## src/rtl/ps2_keyboard_rx.sv

```systemverilog
// PS/2 keyboard receiver: frame checker, set-2 decoder, event FIFO.
// Ports: Clk, Reset_n; raw PS2_Clk/PS2_Data; Event_* FWFT valid/ready; Frame_Err, Overflow pulses; Fifo_Count.
module ps2_keyboard_rx #(
  parameter int FILTER_LEN     = 8,
  parameter int TIMEOUT_CYCLES = 100000,
  parameter int FIFO_DEPTH     = 8,
  parameter bit REPEAT_FILTER  = 1'b1
) (
  input  logic                        Clk,
  input  logic                        Reset_n,
  input  logic                        PS2_Clk,
  input  logic                        PS2_Data,
  output logic                        Event_Valid,
  input  logic                        Event_Ready,
  output logic [7:0]                  Event_Code,
  output logic                        Event_Press,
  output logic                        Event_Ext,
  output logic                        Frame_Err,
  output logic                        Overflow,
  output logic [$clog2(FIFO_DEPTH):0] Fifo_Count
);

  localparam int AW = $clog2(FIFO_DEPTH);
  localparam int CW = AW + 1;
  localparam int TW = $clog2(TIMEOUT_CYCLES + 1);

  localparam logic [7:0] FLT_LAST =
    8'(FILTER_LEN - 1);
  localparam logic [TW-1:0] TMO_LAST =
    TW'(TIMEOUT_CYCLES - 1);
  localparam logic [CW-1:0] FULL_CNT =
    CW'(FIFO_DEPTH);

  typedef struct packed {
    logic       ext;
    logic       press;
    logic [7:0] code;
  } event_t;

  typedef enum logic [1:0] {
    S_IDLE,
    S_DATA,
    S_PARITY,
    S_STOP
  } state_t;

  logic [1:0] clk_sync;
  logic [1:0] dat_sync;

  always_ff @(posedge Clk or negedge Reset_n) begin
    if (!Reset_n) begin
      clk_sync <= 2'b11;
      dat_sync <= 2'b11;
    end else begin
      clk_sync <= {clk_sync[0], PS2_Clk};
      dat_sync <= {dat_sync[0], PS2_Data};
    end
  end

  // A line only changes after FILTER_LEN
  // consecutive samples disagree with it.
  logic       clk_f;
  logic       dat_f;
  logic [7:0] clk_cnt;
  logic [7:0] dat_cnt;

  always_ff @(posedge Clk or negedge Reset_n) begin
    if (!Reset_n) begin
      clk_f   <= 1'b1;
      clk_cnt <= '0;
    end else if (clk_sync[1] == clk_f) begin
      clk_cnt <= '0;
    end else if (clk_cnt == FLT_LAST) begin
      clk_f   <= clk_sync[1];
      clk_cnt <= '0;
    end else begin
      clk_cnt <= clk_cnt + 8'd1;
    end
  end

  always_ff @(posedge Clk or negedge Reset_n) begin
    if (!Reset_n) begin
      dat_f   <= 1'b1;
      dat_cnt <= '0;
    end else if (dat_sync[1] == dat_f) begin
      dat_cnt <= '0;
    end else if (dat_cnt == FLT_LAST) begin
      dat_f   <= dat_sync[1];
      dat_cnt <= '0;
    end else begin
      dat_cnt <= dat_cnt + 8'd1;
    end
  end

  logic clk_prev;
  logic fall;

  always_ff @(posedge Clk or negedge Reset_n) begin
    if (!Reset_n) clk_prev <= 1'b1;
    else          clk_prev <= clk_f;
  end

  assign fall = clk_prev & ~clk_f;

  state_t        state;
  logic [2:0]    bit_cnt;
  logic [7:0]    shift;
  logic          par;
  logic [TW-1:0] tcnt;
  logic          frame_err;

  logic in_frame;
  logic tmo;
  logic stop_edge;
  logic byte_ok;
  logic bad;

  // Good byte: stop bit 1 and odd parity
  // over the eight data bits plus parity.
  always_comb begin
    in_frame  = (state != S_IDLE);
    tmo       = in_frame & ~fall &
                (tcnt == TMO_LAST);
    stop_edge = (state == S_STOP) & fall;
    byte_ok   = stop_edge & dat_f &
                (^{shift, par});
    bad       = tmo |
                (stop_edge & ~byte_ok) |
                ((state == S_IDLE) & fall & dat_f);
  end

  always_ff @(posedge Clk or negedge Reset_n) begin
    if (!Reset_n) begin
      state     <= S_IDLE;
      bit_cnt   <= '0;
      shift     <= '0;
      par       <= 1'b0;
      tcnt      <= '0;
      frame_err <= 1'b0;
    end else begin
      frame_err <= bad;
      if (!in_frame || fall) tcnt <= '0;
      else                   tcnt <= tcnt + TW'(1);
      if (tmo) begin
        state <= S_IDLE;
      end else if (fall) begin
        unique case (state)
          S_IDLE: begin
            if (!dat_f) begin
              state   <= S_DATA;
              bit_cnt <= '0;
            end
          end
          S_DATA: begin
            shift   <= {dat_f, shift[7:1]};
            bit_cnt <= bit_cnt + 3'd1;
            if (bit_cnt == 3'd7) state <= S_PARITY;
          end
          S_PARITY: begin
            par   <= dat_f;
            state <= S_STOP;
          end
          S_STOP:  state <= S_IDLE;
          default: state <= S_IDLE;
        endcase
      end
    end
  end

  assign Frame_Err = frame_err;

  logic       ext_q;
  logic       brk_q;
  logic       lm_valid;
  logic [8:0] lm_key;
  logic       ev_push;
  event_t     ev_q;
  logic [8:0] key;
  logic       lm_hit;

  assign key    = {ext_q, shift};
  assign lm_hit = lm_valid & (lm_key == key);

  always_ff @(posedge Clk or negedge Reset_n) begin
    if (!Reset_n) begin
      ext_q    <= 1'b0;
      brk_q    <= 1'b0;
      lm_valid <= 1'b0;
      lm_key   <= '0;
      ev_push  <= 1'b0;
      ev_q     <= '0;
    end else begin
      ev_push <= 1'b0;
      if (bad) begin
        ext_q <= 1'b0;
        brk_q <= 1'b0;
      end else if (byte_ok) begin
        unique case (1'b1)
          (shift == 8'hE0): ext_q <= 1'b1;
          (shift == 8'hF0): brk_q <= 1'b1;
          (shift == 8'hE1): begin
          end
          default: begin
            ext_q <= 1'b0;
            brk_q <= 1'b0;
            ev_q  <= {ext_q, ~brk_q, shift};
            if (brk_q) begin
              ev_push <= 1'b1;
              if (lm_hit) lm_valid <= 1'b0;
            end else if (!(REPEAT_FILTER && lm_hit)) begin
              ev_push  <= 1'b1;
              lm_valid <= 1'b1;
              lm_key   <= key;
            end
          end
        endcase
      end
    end
  end

  event_t        mem [FIFO_DEPTH];
  logic [AW-1:0] wptr;
  logic [AW-1:0] rptr;
  logic [CW-1:0] count;
  logic          ovf;
  logic          pop;
  logic          full;
  logic          push;
  event_t        head;

  assign Event_Valid = (count != '0);
  assign pop         = Event_Valid & Event_Ready;
  assign full        = (count == FULL_CNT);
  // A pop frees the slot the push needs,
  // so both proceed when full.
  assign push        = ev_push & (~full | pop);

  always_ff @(posedge Clk) begin
    if (push) mem[wptr] <= ev_q;
  end

  always_ff @(posedge Clk or negedge Reset_n) begin
    if (!Reset_n) begin
      wptr  <= '0;
      rptr  <= '0;
      count <= '0;
      ovf   <= 1'b0;
    end else begin
      ovf <= ev_push & full & ~pop;
      if (push) wptr <= wptr + AW'(1);
      if (pop)  rptr <= rptr + AW'(1);
      count <= count + CW'(push) - CW'(pop);
    end
  end

  assign head        = mem[rptr];
  assign Event_Code  = Event_Valid ? head.code : '0;
  assign Event_Press = Event_Valid & head.press;
  assign Event_Ext   = Event_Valid & head.ext;
  assign Overflow    = ovf;
  assign Fifo_Count  = count;

endmodule

```

## config.mk

```make
export PLATFORM = asap7
export DESIGN_NAME = ps2_keyboard_rx
export DESIGN_NICKNAME = d
export VERILOG_FILES = /design/src/rtl/ps2_keyboard_rx.sv
export SDC_FILE = /design/constraint.sdc
export NUM_CORES = 1
export LEC_CHECK = 0
export ABC_CLOCK_PERIOD_IN_PS = 390
export BUFFER_PORTS_ARGS = -buffer_cell BUFx2_ASAP7_75t_R
export CORE_MARGIN = 1.5
export CORE_UTILIZATION = 35
export CORNER = TC
export DETAILED_ROUTE_END_ITERATION = 8
export GPL_TIMING_DRIVEN = 0
export HOLD_SLACK_MARGIN = 15.0
export MAX_ROUTING_LAYER = M5
export PLACE_DENSITY = 0.63
export SYNTH_ARGS = -nofsm -noshare
export SYNTH_HDL_FRONTEND = slang
export SYNTH_SLANG_ARGS = --single-unit
```

## constraint.sdc

```tcl
# times in ps, capacitances in fF
create_clock -name Clk -period 390 [get_ports Clk]
set_input_delay 39 -clock Clk [delete_from_list [all_inputs] [get_ports Clk]]
set_output_delay 39 -clock Clk [all_outputs]
set_load 5 [all_outputs]
```

== Yosys cells after proc, flatten, opt, wreduce, memory -nomap -nowiden ==
Memory sizes are Yosys's and may differ from the RTL's.
Cells that the tools add are included.
Operators by class
  bitwise operators: 31
  add/sub/neg operators: 8
  eq/ne operators: 21
  reductions and logical operators: 23
  muxes and demuxes: 29
Operator list (count)
  $mux 8: 5
  $eq 8x8->1 const B: 3
  $add 17x1->17 const B: 1
  $eq 17x17->1 const B: 1
  $mux 17: 1
  $add 8x1->8 const B: 2
  $and 1x1->1: 16
  $eq 8x3->1 const B: 2
  $mux 1: 14
  $not 1->1: 12
  $reduce_and 3->1: 4
  $reduce_and 5->1: 2
  $add 3x1->3 const B: 3
  $eq 9x9->1: 1
  $reduce_xor 9->1: 1
  $mux 2: 4
  $pmux 2 s4: 1
  $reduce_and 2->1: 4
  $reduce_bool 2->1: 4
  $ne 2x1->1 const B: 3
  $ne 3x3->1 const B: 2
  $pmux 3 s2: 1
  $add 4x1->4: 1
  $eq 2x2->1 const B: 2
  other kinds (16): 22
Word-level totals
  input port bits: 5
  memories: 1
  register bits: 89
  logic and storage cells: 138
  RAM bits: 80
Memory list
  mem: depth 8, bits a word 10, read ports 1, clocked after Yosys merged registers in 0, wr ports 1, RTL line 221  | event_t mem [FIFO_DEPTH];

== Longest topological paths before layout ==
Gate-level depths: netlist of run 1.
  word-level depth: 11
  mapped depth: 9
  depth with buffers taken out: 9

== Worst setup path after synthesis of run 1 ==
OpenSTA, ideal clock, no wires.
  path kind: reg2reg
  start point: register tcnt[0]
  end point: register tcnt[14]
  cell stages (with the launch flop): 7
  required time: 371.5 ps
  path slack: 44.3 ps
  arrival time: 327.1 ps
  setup time: 18.5 ps
  path through: DFFASRHQNx1 OR5x1 OR5x2 OR2x6 OR3x1 XOR2x2 AND2x4
Between the ends
  cells in the longest elaborated chain, start to end: 2
RTL lines
  start: declaration: RTL line 109  | logic [TW-1:0] tcnt;
  start signal: assignment: RTL line 143  | else tcnt <= tcnt + TW'(1);
  $add 17x1->17: RTL line 143
  $mux 17: RTL line 142  | if (!in_frame || fall) tcnt <= '0;
Every way passes these cells.
A chain may end at the register's enable or synchronous reset.

== Worst setup path after layout of run 1 ==
  start point: register rptr[0]
  end point: output port Event_Code[2]
Between the ends
  cells in the longest elaborated chain, start to end: 2
RTL lines
  start: declaration: RTL line 223  | logic [AW-1:0] rptr;
  start signal: assignment: RTL line 251  | if (pop) rptr <= rptr + AW'(1);
  $mem_v2 8x10
  $mux 8: RTL line 257  | assign Event_Code = Event_Valid ? head.code : '0;
  end: declaration: RTL line 15  | output logic [7:0] Event_Code,
Every way passes these cells.

==> summary.md, run 1 <==
| Metric | Value |
|---|---|
| Status | `finished, final reports clean` |
| RSZ-0062 raised after global routing | `false` |
| Post-synthesis instance total | `849` |
| Drt via density | `between 6 and 7` |
| Core Util, Final | `between 40% and 50%` |
| Global-route wire length before repair | `3578 microns` |
| CP max-delay cell | `DFFASRHQNx1` |
| Worst relative slew slack | `around two thirds` |
| Diode count | `0` |
| DR pass1 iterations | `4` |
| Total Nets Final | `1001` |
| Synth cell types | `33` |
| DR iter-0 viols | `around 210` |
| Largest stage delay on the critical path | `63 ps` |
| Setup Viol. Count Final | `0` |
| Worst hold-check path type | `in2async` |
| H-tree depth | `4` |
| Flops & latches, synth | `169` |
| Crit. End Element | `output pin` |
| Drt wl/cell | `1.948 microns` |
| Most frequent cells in the layout | `NAND2x1, DFFASRHQNx1, TIEHIx1` |
| Critical R2R Capture | `tcnt[14]` |
| CP bufs+invs | `3` |
| Clock network power share | `roughly a quarter` |
| Crit path arrival time | `340 ps` |
| Die width | `21.57 microns` |
| Routability Congestion | `0.5898` |
| Final Hold Fails | `0` |
| Least-Margin Pin Slew | `107.5 ps` |
| Slew Viols, Final | `0` |
| Top-Level Pins | `22` |
| Synth-to-layout area growth | `14.09%` |
| Worst-Skew Late Latency | `~87 ps` |
| TritonCTS Buffers | `17` |
| Worst Setup Path Type | `reg2out` |
| Logic pwr share | `between 40 and 50%` |
| Psw | `714.8 uW` |
| Fmax | `around 2600 MHz` |
| Initial Utilization | `35.50%` |
| Cell Int Power | `1.140 mW` |
| R2R depth | `6` |
| Post-DP HPWL | `1562 microns` |
| Dominant synthesized flop cell | `DFFASRHQNx1` |
| Syn Area/Cell | `0.1422 sq um` |
| Cell Rows | `roughly 70` |
| Worst Setup SP | `rptr[0]` |
| Clock-pin slew on the worst setup and hold paths | `18 ps` |
| Grt total ovfl | `0` |
| Die ar. | `about 470 sq um` |
| M4 Wirelength | `~120 microns` |
| CP required | `about 350 ps` |
| Routed wl M3 | `roughly 1100 microns` |
| Clk sinks | `about 170` |
| Worst reg-to-reg setup slack | `26 ps` |
| Leakage power | `117.5 nW` |
| Fin crit period | `379.2 ps` |
| Mapped Area | `120.7 sq um` |
| Top delay family on crit path | `buffers and inverters` |
| Startpoint Class | `register` |
| Post-route ant nets | `0` |
| Die Ht | `21.57 microns` |
| Share of cells above drive strength 1 | `32.64%` |
| CP cell instances | `BUFx4f > BUFx6f > NAND2x1 > OA211x2 > OR3x1 > AND3x1 > BUFx2` |
| Pwr dens | `roughly 13000 nW/um^2` |
| Port buffer count | `21` |
| Reg-to-Reg Start | `tcnt[0]` |
| Via count | `7705` |
| Max Clock Skew | `around 8.2 ps` |
| Final period util | `97.22%` |
| Switch share | `38.53%` |
| DR DRC count | `0` |
| Post-Route WL | `approximately 2200 microns` |
| Post-synthesis sequential area ratio | `between 40% and 50%` |
| Reg power frac | `between 20 and 30%` |
| Setup TNS Final | `0 ps` |
| Clock buffer depth | `2` |
| Vias in the first global route | `7031` |
| M2 WL | `973 microns` |
| GRT Total Usage | `between 7 and 8%` |
| Post-CTS Setup Inserts | `0` |
| CTS tree | `built` |
| Pin count of the biggest net entering global routing | `43` |
| VDD IR max | `0.004332 V` |
| Fraction of registers with async set/reset | `52.66%` |
| Most common cell after layout, fill and taps aside | `NAND2x1` |
| Ys Warns | `1` |
| Max FO, Critical Path | `10` |
| Core area | `340.1 sq um` |
| Max cap viols | `0` |
| CTS Root Cell | `BUFx4` |
-- how the worst max path moves through the flow --
stage	depth (start not counted)	end
2_1_floorplan	6	tcnt[14]
3_3_place_gp	6	tcnt[14]
3_5_place_dp	6	tcnt[14]
4_1_cts	7	Event_Code[2]
5_1_grt	6	Event_Code[1]
6_report	7	Event_Code[2]
-- state kept, by name, indices dropped and copies added, names as in the netlist, 3 cells and up --
| signal | count |
|---|---|
| shift | 8 |
| mem | 80 |
| rptr | 3 |
| wptr | 3 |
| Fifo_Count | 4 |
| tcnt | 17 |
| clk_cnt | 8 |
| bit_cnt | 3 |
| lm_key | 9 |
| dat_cnt | 8 |
| ev_q | 10 |
-- per-layer routing --
metal | GRT usage (%) | vias to the layer above | share of wire [%]
M1 | - | 3036 | -
M2 | 14.84 | 4374 | 44
M3 | 11.77 | 265 | 50
M4 | 1.361 | 30 | 5.5
M5 | 1.152 | 0 | 1.3
M6 | - | 0 | 0
M7 | - | - | 0
-- worst reg2reg max path, delay by kind of cell, from the launching register on --
family                    cells  stage delay (ps)
xor gates and xnor gates      1               37
DFF                           1               76
and+or+nand+nor               5              232
-- synth_stat cells (all sizes together) (16+ instances only) --
cell type	instances	area (sq um)
OA21	57	5.817
OR3	42	3.674
BUF	61	4.564
XNOR2	16	2.581
NAND2	114	9.973
XOR2	22	3.528
DFFASRHQN	89	33.74
OA211	42	4.899
AND2	47	4.170
INV	75	3.281
AND3	59	5.161
DFFHQN	80	23.33
AOI21	57	6.648
-- timing repair --
item | CTS | global route
hold endpoints to repair | 94 | 0
gates cloned | 0 | 0
setup endpoints to repair | 10 | 9
hold buffers | 16 | 0
resized for setup | 7 | 7
-- through the flow --
stage | worst slack (ps) | std cells | total power [mW] | hold slack (ps) | instance area (sq um)
after floorplan | 44.34 | 937 | 1.254 | 12.33 | 124.6
after global placement | 33.78 | 1094 | 1.387 | 44.43 | 130.1
after detailed placement | 31.96 | 1096 | 1.394 | 44.51 | 130.9
after CTS | 1.860 | 1144 | 1.855 | 18.34 | 137.6
after global routing | 0.7499 | 1144 | 1.917 | 20.15 | 137.8
final | 10.82 | 1144 | 1.855 | 22.27 | 137.8
-- kinds of logic after synthesis --
group	count (synthesis)	synth area share [%]
DFF	169	47.26
buffers and inverters	136	6.497
other	1	0.03623
AOI/OAI and AO/OA	180	16.74
and+or+nand+nor	324	24.24
adders and majority gates	1	0.1691
xor gates and xnor gates	38	5.060
-- cell type report --
| type | instances | area (sq um) |
|---|---|---|
| inverter | 75 | 3.281 |
| clock buffer | 24 | 4.739 |
| clock inverter | 8 | 0.6853 |
| buffer | 61 | 4.870 |
| sequential | 169 | 57.07 |
| fill | 1617 | 202.3 |
| timing repair buffer | 39 | 3.470 |
| tie | 89 | 3.893 |
| tap | 136 | 3.966 |
| multi-input combinational | 543 | 55.78 |
-- power groups by stage --
stage / Clock, mW / Sequential (mW) / Combinational [mW]
2_1_floorplan: 0 / 0.560 / 0.693
3_3_place_gp: 0 / 0.566 / 0.821
3_5_place_dp: 0 / 0.566 / 0.828
4_1_cts: 0.465 / 0.553 / 0.837
5_1_grt: 0.482 / 0.556 / 0.879
6_report: 0.460 / 0.553 / 0.842
No activity file was read; power rests on OpenSTA's default activity.
==> inputs of run 2 (changes only) <==
--- a/config.mk
+++ b/config.mk
@@ -6,15 +6,16 @@
 export NUM_CORES = 1
 export LEC_CHECK = 0
 export ABC_CLOCK_PERIOD_IN_PS = 390
-export BUFFER_PORTS_ARGS = -buffer_cell BUFx2_ASAP7_75t_R
+export CORE_ASPECT_RATIO = 0.5
 export CORE_MARGIN = 1.5
 export CORE_UTILIZATION = 35
 export CORNER = TC
 export DETAILED_ROUTE_END_ITERATION = 8
+export DONT_BUFFER_PORTS = 1
 export GPL_TIMING_DRIVEN = 0
 export HOLD_SLACK_MARGIN = 15.0
 export MAX_ROUTING_LAYER = M5
-export PLACE_DENSITY = 0.63
+export PLACE_DENSITY = 0.62
 export SYNTH_ARGS = -nofsm -noshare
 export SYNTH_HDL_FRONTEND = slang
 export SYNTH_SLANG_ARGS = --single-unit
==> summary.md, run 2 (synthesized netlist as in run 1, its figures left out) <==
| Metric | Value |
|---|---|
| Fillers | `1586 (was 1617)` |
| Switch share | `37.05% (was 38.53%)` |
| Core area | `340.1 sq um (about the same)` |
| VDD IR max | `0.005180 V (was 0.004332 V)` |
| Post-route ant nets | `0 (unchanged)` |
| Slew Viols, Final | `0 (unchanged)` |
| Largest register by flop count | `mem (unchanged)` |
| Die Ht | `16.13 microns (was 21.57 microns)` |
| Routed wl M3 | `1135 microns (was 1104 microns)` |
| Core Util, Final | `40.41% (was 40.51%)` |
| Grt total ovfl | `0 (unchanged)` |
| Setup TNS Final | `0 ps (unchanged)` |
| Status | `finished, final reports clean (unchanged)` |
| Final period util | `97.54% (was 97.22%)` |
| Logic pwr share | `40.5% (was 45.4%)` |
| CTS Root Cell | `BUFx8 (was BUFx4)` |
| Clk sinks | `169 (unchanged)` |
| Share of cells above drive strength 1 | `31.34% (was 32.64%)` |
| M4 Wirelength | `130 microns (was 123 microns)` |
| Crit path arrival time | `341 ps (was 340 ps)` |
| Synth-to-layout area growth | `13.84% (was 14.09%)` |
| Max FO, Critical Path | `10 (unchanged)` |
| Cell Rows | `48 (was 68)` |
| Post-Route WL | `2270 microns (was 2229 microns)` |
| Max reg flops | `80 (unchanged)` |
| Routability Congestion | `0.5959 (was 0.5898)` |
| RSZ-0062 raised after global routing | `false (unchanged)` |
| Hold depth | `5` |
| Max cap viols | `0 (unchanged)` |
| Least-Margin Pin Slew | `149.8 ps (was 107.5 ps)` |
| Total Nets Final | `982 (was 1001)` |
| Die width | `29.27 microns (was 21.57 microns)` |
| WP depth | `6 (was 7)` |
| Biggest regs | `mem: 80 flops, tcnt: 17 flops, ev_q: 10 flops (unchanged)` |
| Reg power frac | `28.4% (was 29.8%)` |
| DR pass1 iterations | `4 (unchanged)` |
| Fin crit period | `380.4 ps (was 379.2 ps)` |
| Via count | `7756 (was 7705)` |
| Setup Viol. Count Final | `0 (unchanged)` |
| Pwr dens | `14230 nW/um^2 (was 13470 nW/um^2)` |
| Most frequent cells in the layout | `NAND2x1, DFFASRHQNx1, TIEHIx1 (unchanged)` |
| Highest Signal Layer | `M5 (unchanged)` |
| DP Area | `128.1 sq um (was 130.9 sq um)` |
| Clock network power share | `31.1% (was 24.8%)` |
| Pin count of the biggest net entering global routing | `84 (was 43)` |
| Clock-pin slew on the worst setup and hold paths | `14 ps (was 18 ps)` |
| Post-DP HPWL | `1579 microns (was 1562 microns)` |
| Global-route wire length before repair | `3632 microns (was 3578 microns)` |
| Port buffer count | `0 (was 21)` |
| Die ar. | `472.1 sq um (was 465.4 sq um)` |
| Crit. End Element | `output pin (unchanged)` |
| Finished Cell Area | `137.4 sq um (was 137.8 sq um)` |
| Initial Utilization | `35.50% (about the same)` |
| Top delay family on crit path | `simple AND/OR/NAND/NOR gates (was buffers and inverters)` |
| H-tree depth | `4 (unchanged)` |
| Leakage power | `118.6 nW (was 117.5 nW)` |
| Worst Setup Path Type | `reg2out (unchanged)` |
| Startpoint Class | `register (unchanged)` |
| R2R depth | `6 (unchanged)` |
| CP required | `351 ps (about the same)` |
| Drt via density | `6.987 (was 6.735)` |
| Cell Int Power | `1.231 mW (was 1.140 mW)` |
| Fmax | `2629 MHz (was 2637 MHz)` |
| Largest stage delay on the critical path | `58 ps (was 63 ps)` |
| Clock buffer depth | `2 (unchanged)` |
| Psw | `724.7 uW (was 714.8 uW)` |
| Vias in the first global route | `7181 (was 7031)` |
| GRT Total Usage | `7.715% (was 7.779%)` |
| Max Clock Skew | `6.829 ps (was 8.154 ps)` |
| CP max-delay cell | `DFFASRHQNx1 (unchanged)` |
| Pwr Total | `1.956 mW (was 1.855 mW)` |
| TritonCTS Buffers | `17 (unchanged)` |
| Worst-Skew Late Latency | `80 ps (was 87 ps)` |
| CP bufs+invs | `2 (was 3)` |
| Most common cell after layout, fill and taps aside | `NAND2x1 (unchanged)` |
| DR DRC count | `0 (unchanged)` |
| Diode count | `0 (unchanged)` |
| M2 WL | `948 microns (was 973 microns)` |
| Top-Level Pins | `22 (unchanged)` |
| CTS tree | `built (unchanged)` |
| Final Hold Fails | `0 (unchanged)` |
| Worst hold-check path type | `in2reg (was in2async)` |
| DR iter-0 viols | `218 (was 209)` |
| Worst relative slew slack | `53.18% (was 66.41%)` |
| Drt wl/cell | `2.045 microns (was 1.948 microns)` |
| CP cell instances | `BUFx2 > BUFx4f > NAND2x1 > OA211x2 > OR3x1 > AND3x1 (was BUFx4f > BUFx6f > NAND2x1 > OA211x2 > OR3x1 > AND3x1 > BUFx2)` |
==> run 2: cell count changes in the layout (fill, tap and decap cells not counted) <==
cell     before  now
BUFx16f       1   16
BUFx4f        5    4
BUFx10       16    0
INVx3         5    8
BUFx8         0    3
BUFx3         9    6
INVx6         1    0
INVx5         2    1
BUFx2        86   72
BUFx6f        3    0
BUFx4         1    0
==> run 2: power by group through the flow <==
stage          Sequential (mW)  Clock (mW)  Combinational, mW
5_1_grt                  0.559       0.629              0.829
3_3_place_gp             0.566           0              0.777
4_1_cts                  0.556       0.613              0.794
3_5_place_dp             0.567           0              0.781
2_1_floorplan            0.560           0              0.693
6_report                 0.555       0.608              0.793
==> run 2: routing by layer <==
layer  GRT usage, %  vias up
M1                -     2998
M2            13.52     4413
M3            12.07      299
M4            1.662       46
M5            1.598        0
M6                -        0
M7                -        -
==> run 2: worst reg2reg max path, delay by kind of cell, from the launching register on <==
kind | cells | stage delay (ps)
XOR/XNOR | 1 | 37
AND/OR/NAND/NOR | 5 | 236
flip-flops | 1 | 77
==> run 2: final timing paths <==
path                                  to        start  slack (ps)
max reg2reg                     tcnt[14]      tcnt[0]          21
max in group asynchronous        ev_q[1]      Reset_n         295
min in group asynchronous    clk_sync[1]      Reset_n          31
min                          dat_sync[0]     PS2_Data          28
max                        Event_Code[6]      rptr[0]          10
min reg2reg                  dat_sync[1]  dat_sync[0]          47
==> run 2: final cells by class <==
cell class              count  area (sq um)  share of cell area, %
plain buffers              61         4.666                  3.394
clock buffers              23         6.882                  5.007
clock inverters             9        0.6853                 0.4986
inverters                  75         3.281                  2.387
multi-input cells         543         55.78                  40.59
flip-flops and latches    169         57.07                  41.52
well taps                 121         3.528                  2.567
tie cells                  89         3.893                  2.832
repair buffers             20         1.662                  1.209
==> run 2: repair_timing <==
item	CTS	global route
setup buffers	0	0
hold buffers	20	0
hold endpoints to repair	96	0
cloned	0	0
setup endpoints to repair	5	10
==> run 2: per-stage QoR <==
step / hold WS (ps) / worst slack, ps / instances
4_1_cts: 23.58 / 1.752 / 1110
2_1_floorplan: 12.33 / 44.34 / 937
3_5_place_dp: 23.20 / 29.44 / 1058
5_1_grt: 26.74 / 0.2326 / 1110
3_3_place_gp: 22.44 / 31.27 / 1058
6_report: 28.44 / 9.604 / 1110
==> inputs of run 3 (changes only) <==
==> config.mk (replaced) <==
export PLATFORM = asap7
export DESIGN_NAME = ps2_keyboard_rx
export DESIGN_NICKNAME = d
export VERILOG_FILES = /design/src/rtl/ps2_keyboard_rx.sv
export SDC_FILE = /design/constraint.sdc
export NUM_CORES = 1
export LEC_CHECK = 0
export CORE_ASPECT_RATIO = 0.5
export CORE_MARGIN = 1.5
export CORE_UTILIZATION = 37
export CORNER = TC
export DETAILED_ROUTE_END_ITERATION = 8
export DONT_BUFFER_PORTS = 1
export GPL_TIMING_DRIVEN = 0
export HOLD_SLACK_MARGIN = 15.0
export MAX_ROUTING_LAYER = M5
export PLACE_DENSITY = 0.65
export REMOVE_ABC_BUFFERS = 1
export SYNTH_ARGS = -nofsm -noshare
export SYNTH_HDL_FRONTEND = slang
export SYNTH_SLANG_ARGS = --single-unit
==> summary.md, run 3 (synthesized netlist as in run 1, its figures left out) <==
| Metric | Value |
|---|---|
| Routability Congestion | `0.6121 (was 0.5959)` |
| Share of cells above drive strength 1 | `29.14% (was 31.34%)` |
| Synth-to-layout area growth | `12.04% (was 13.84%)` |
| Grt total ovfl | `0 (unchanged)` |
| Die width | `28.55 microns (was 29.27 microns)` |
| Post-route ant nets | `0 (unchanged)` |
| DR iter-0 viols | `264 (was 218)` |
| Crit path arrival time | `448 ps (was 341 ps)` |
| Die ar. | `450.3 sq um (was 472.1 sq um)` |
| Slew Viols, Final | `0 (unchanged)` |
| Worst-Skew Late Latency | `79 ps (was 80 ps)` |
| Crit. End Element | `register (was output pin)` |
| Most common cell after layout, fill and taps aside | `NAND2x1 (unchanged)` |
| Worst reg-to-reg setup slack | `6 ps (was 21 ps)` |
| Worst Setup Path Type | `reg2reg (was reg2out)` |
| CP required | `454 ps (was 351 ps)` |
| CTS Root Cell | `BUFx8 (unchanged)` |
| Max reg flops | `80 (unchanged)` |
| CTS tree | `built (unchanged)` |
| Clk sinks | `169 (unchanged)` |
| Fin worst setup slack | `5.767 ps (was 9.604 ps)` |
| Core area | `316.6 sq um (was 340.1 sq um)` |
| Pin count of the biggest net entering global routing | `90 (was 84)` |
| Final Hold Fails | `0 (unchanged)` |
| Reg-to-Reg Start | `Fifo_Count[1] (was tcnt[0])` |
| Pwr dens | `14170 nW/um^2 (was 14230 nW/um^2)` |
| Global-route wire length before repair | `3218 microns (was 3632 microns)` |
| Final period util | `98.52% (was 97.54%)` |
| Fin crit period | `384.2 ps (was 380.4 ps)` |
| Post-DP HPWL | `1324 microns (was 1579 microns)` |
| Worst relative slew slack | `47.92% (was 53.18%)` |
| Leakage power | `115.7 nW (was 118.6 nW)` |
| M2 WL | `842 microns (was 948 microns)` |
| Critical R2R Capture | `mem[7][2] (was tcnt[14])` |
| Setup TNS Final | `0 ps (unchanged)` |
| Dpl ws | `-20.43 ps (was 29.44 ps)` |
| Initial Utilization | `38.14% (was 35.50%)` |
| Post-Route WL | `1989 microns (was 2270 microns)` |
| Vias in the first global route | `6675 (was 7181)` |
| Status | `finished, final reports clean (unchanged)` |
| FF+latch area | `57.07 sq um (unchanged)` |
| RSZ-0062 raised after global routing | `true (was false)` |
| VDD IR max | `0.007522 V (was 0.005180 V)` |
| Fmax | `2603 MHz (was 2629 MHz)` |
| Drt via density | `6.913 (was 6.987)` |
| Port buffer count | `0 (unchanged)` |
| Biggest regs | `mem: 80 flops, tcnt: 17 flops, ev_q: 10 flops (unchanged)` |
| Total Nets Final | `940 (was 982)` |
| Diode count | `0 (unchanged)` |
| Pwr Total | `1.917 mW (was 1.956 mW)` |
| Max Clock Skew | `5.884 ps (was 6.829 ps)` |
| Drt wl/cell | `1.871 microns (was 2.045 microns)` |
| H-tree depth | `4 (unchanged)` |
| Cell Rows | `46 (was 48)` |
| Most frequent cells in the layout | `NAND2x1, DFFASRHQNx1, TIEHIx1 (unchanged)` |
| Startpoint Class | `register (unchanged)` |
| DR DRC count | `0 (unchanged)` |
| Routed wl M3 | `1010 microns (was 1135 microns)` |
| Clock-pin slew on the worst setup and hold paths | `13 ps (was 14 ps)` |
| TritonCTS Buffers | `17 (unchanged)` |
| Worst hold-check path type | `in2async (was in2reg)` |
| Max FO, Critical Path | `18 (was 10)` |
| Die Ht | `15.77 microns (was 16.13 microns)` |
| Via count | `7348 (was 7756)` |
| Clock buffer depth | `2 (unchanged)` |
| Fillers | `1463 (was 1586)` |
| Area of the multi-input gates | `55.97 sq um (was 55.78 sq um)` |
| Largest register by flop count | `mem (unchanged)` |
| DR pass1 iterations | `4 (unchanged)` |
| GRT Total Usage | `7.117% (was 7.715%)` |
| Least-Margin Pin Slew | `166.7 ps (was 149.8 ps)` |
| Max cap viols | `0 (unchanged)` |
| R2R depth | `6 (unchanged)` |
| Setup Viol. Count Final | `0 (unchanged)` |
| M4 Wirelength | `99 microns (was 130 microns)` |
| Top-Level Pins | `22 (unchanged)` |
==> run 3: changes by cell type in the layout (fill, tap and decap cells not counted), sizes merged <==
cell  change
BUF      -39
INV       -3
==> run 3: final cells by class <==
type / instances / share of cell area [%]
Multi-Input combinational cell: 543 / 41.38
Timing Repair Buffer: 39 / 2.932
Clock buffer: 26 / 5.271
Clock inverter: 6 / 0.4203
Inverter: 75 / 2.436
Tap cell: 116 / 2.501
Tie cell: 89 / 2.878
Sequential cell: 169 / 42.19
==> run 3: how the worst max path moves through the flow <==
stage | from | to | slack, ps | depth (start not counted)
3_3_place_gp | rptr[0] | Event_Code[7] | -164 | 3
3_5_place_dp | rptr[1] | Event_Code[7] | -20 | 4
4_1_cts | rptr[0] | Event_Code[1] | 4 | 7
5_1_grt | Fifo_Count[1] | mem[7][6] | -8 | 6
2_1_floorplan | rptr[0] | Event_Code[0] | -102 | 3
6_report | Fifo_Count[1] | mem[7][2] | 6 | 6
==> run 3: stage by stage <==
| stage | instance area, sq um | hold slack, ps | instances | utilization (%) |
|---|---|---|---|---|
| after detailed placement | 124.5 | 21.38 | 998 | 39.33 |
| after CTS | 134.2 | 24.14 | 1051 | 42.38 |
| after global routing | 135.3 | 24.75 | 1063 | 42.73 |
| after global placement | 123.4 | 21.31 | 992 | 38.98 |
| after floorplan | 120.0 | 12.33 | 876 | - |
| final | 135.3 | 22.39 | 1063 | 42.73 |
==> run 3: worst max-delay path, stage by stage, from the launching register on <==
cell and delay [ps]:
DFFASRHQNx1 75, AND3x1 43, AO21x1 56, OR3x1 52, NOR2x1 75, NAND2x1 32
OA21x2 26
==> run 3: timing repair <==
action	4_1_cts	5_1_grt
hold buffers	18	0
pin swaps	0	1
hold endpoints to repair	96	0
setup buffers	3	12
endpoints found under the setup margin	14	21
==> run 3: metal layers <==
layer	track usage [%]	share of wire (%)	up-vias
M2	12.24	42	4140
M7	-	0	-
M4	1.664	5.0	45
M6	-	0	0
M5	1.470	1.9	0
M3	11.22	51	248
M1	-	-	2915
==> run 3: power breakdown <==
part           leakage [nW]  internal [mW]  total (mW)  switching [mW]
combinational          73.0          0.320       0.711           0.390
sequential             31.0          0.509       0.593          0.0838
clock                  11.8          0.392       0.614           0.222
total                   116           1.22        1.92           0.696
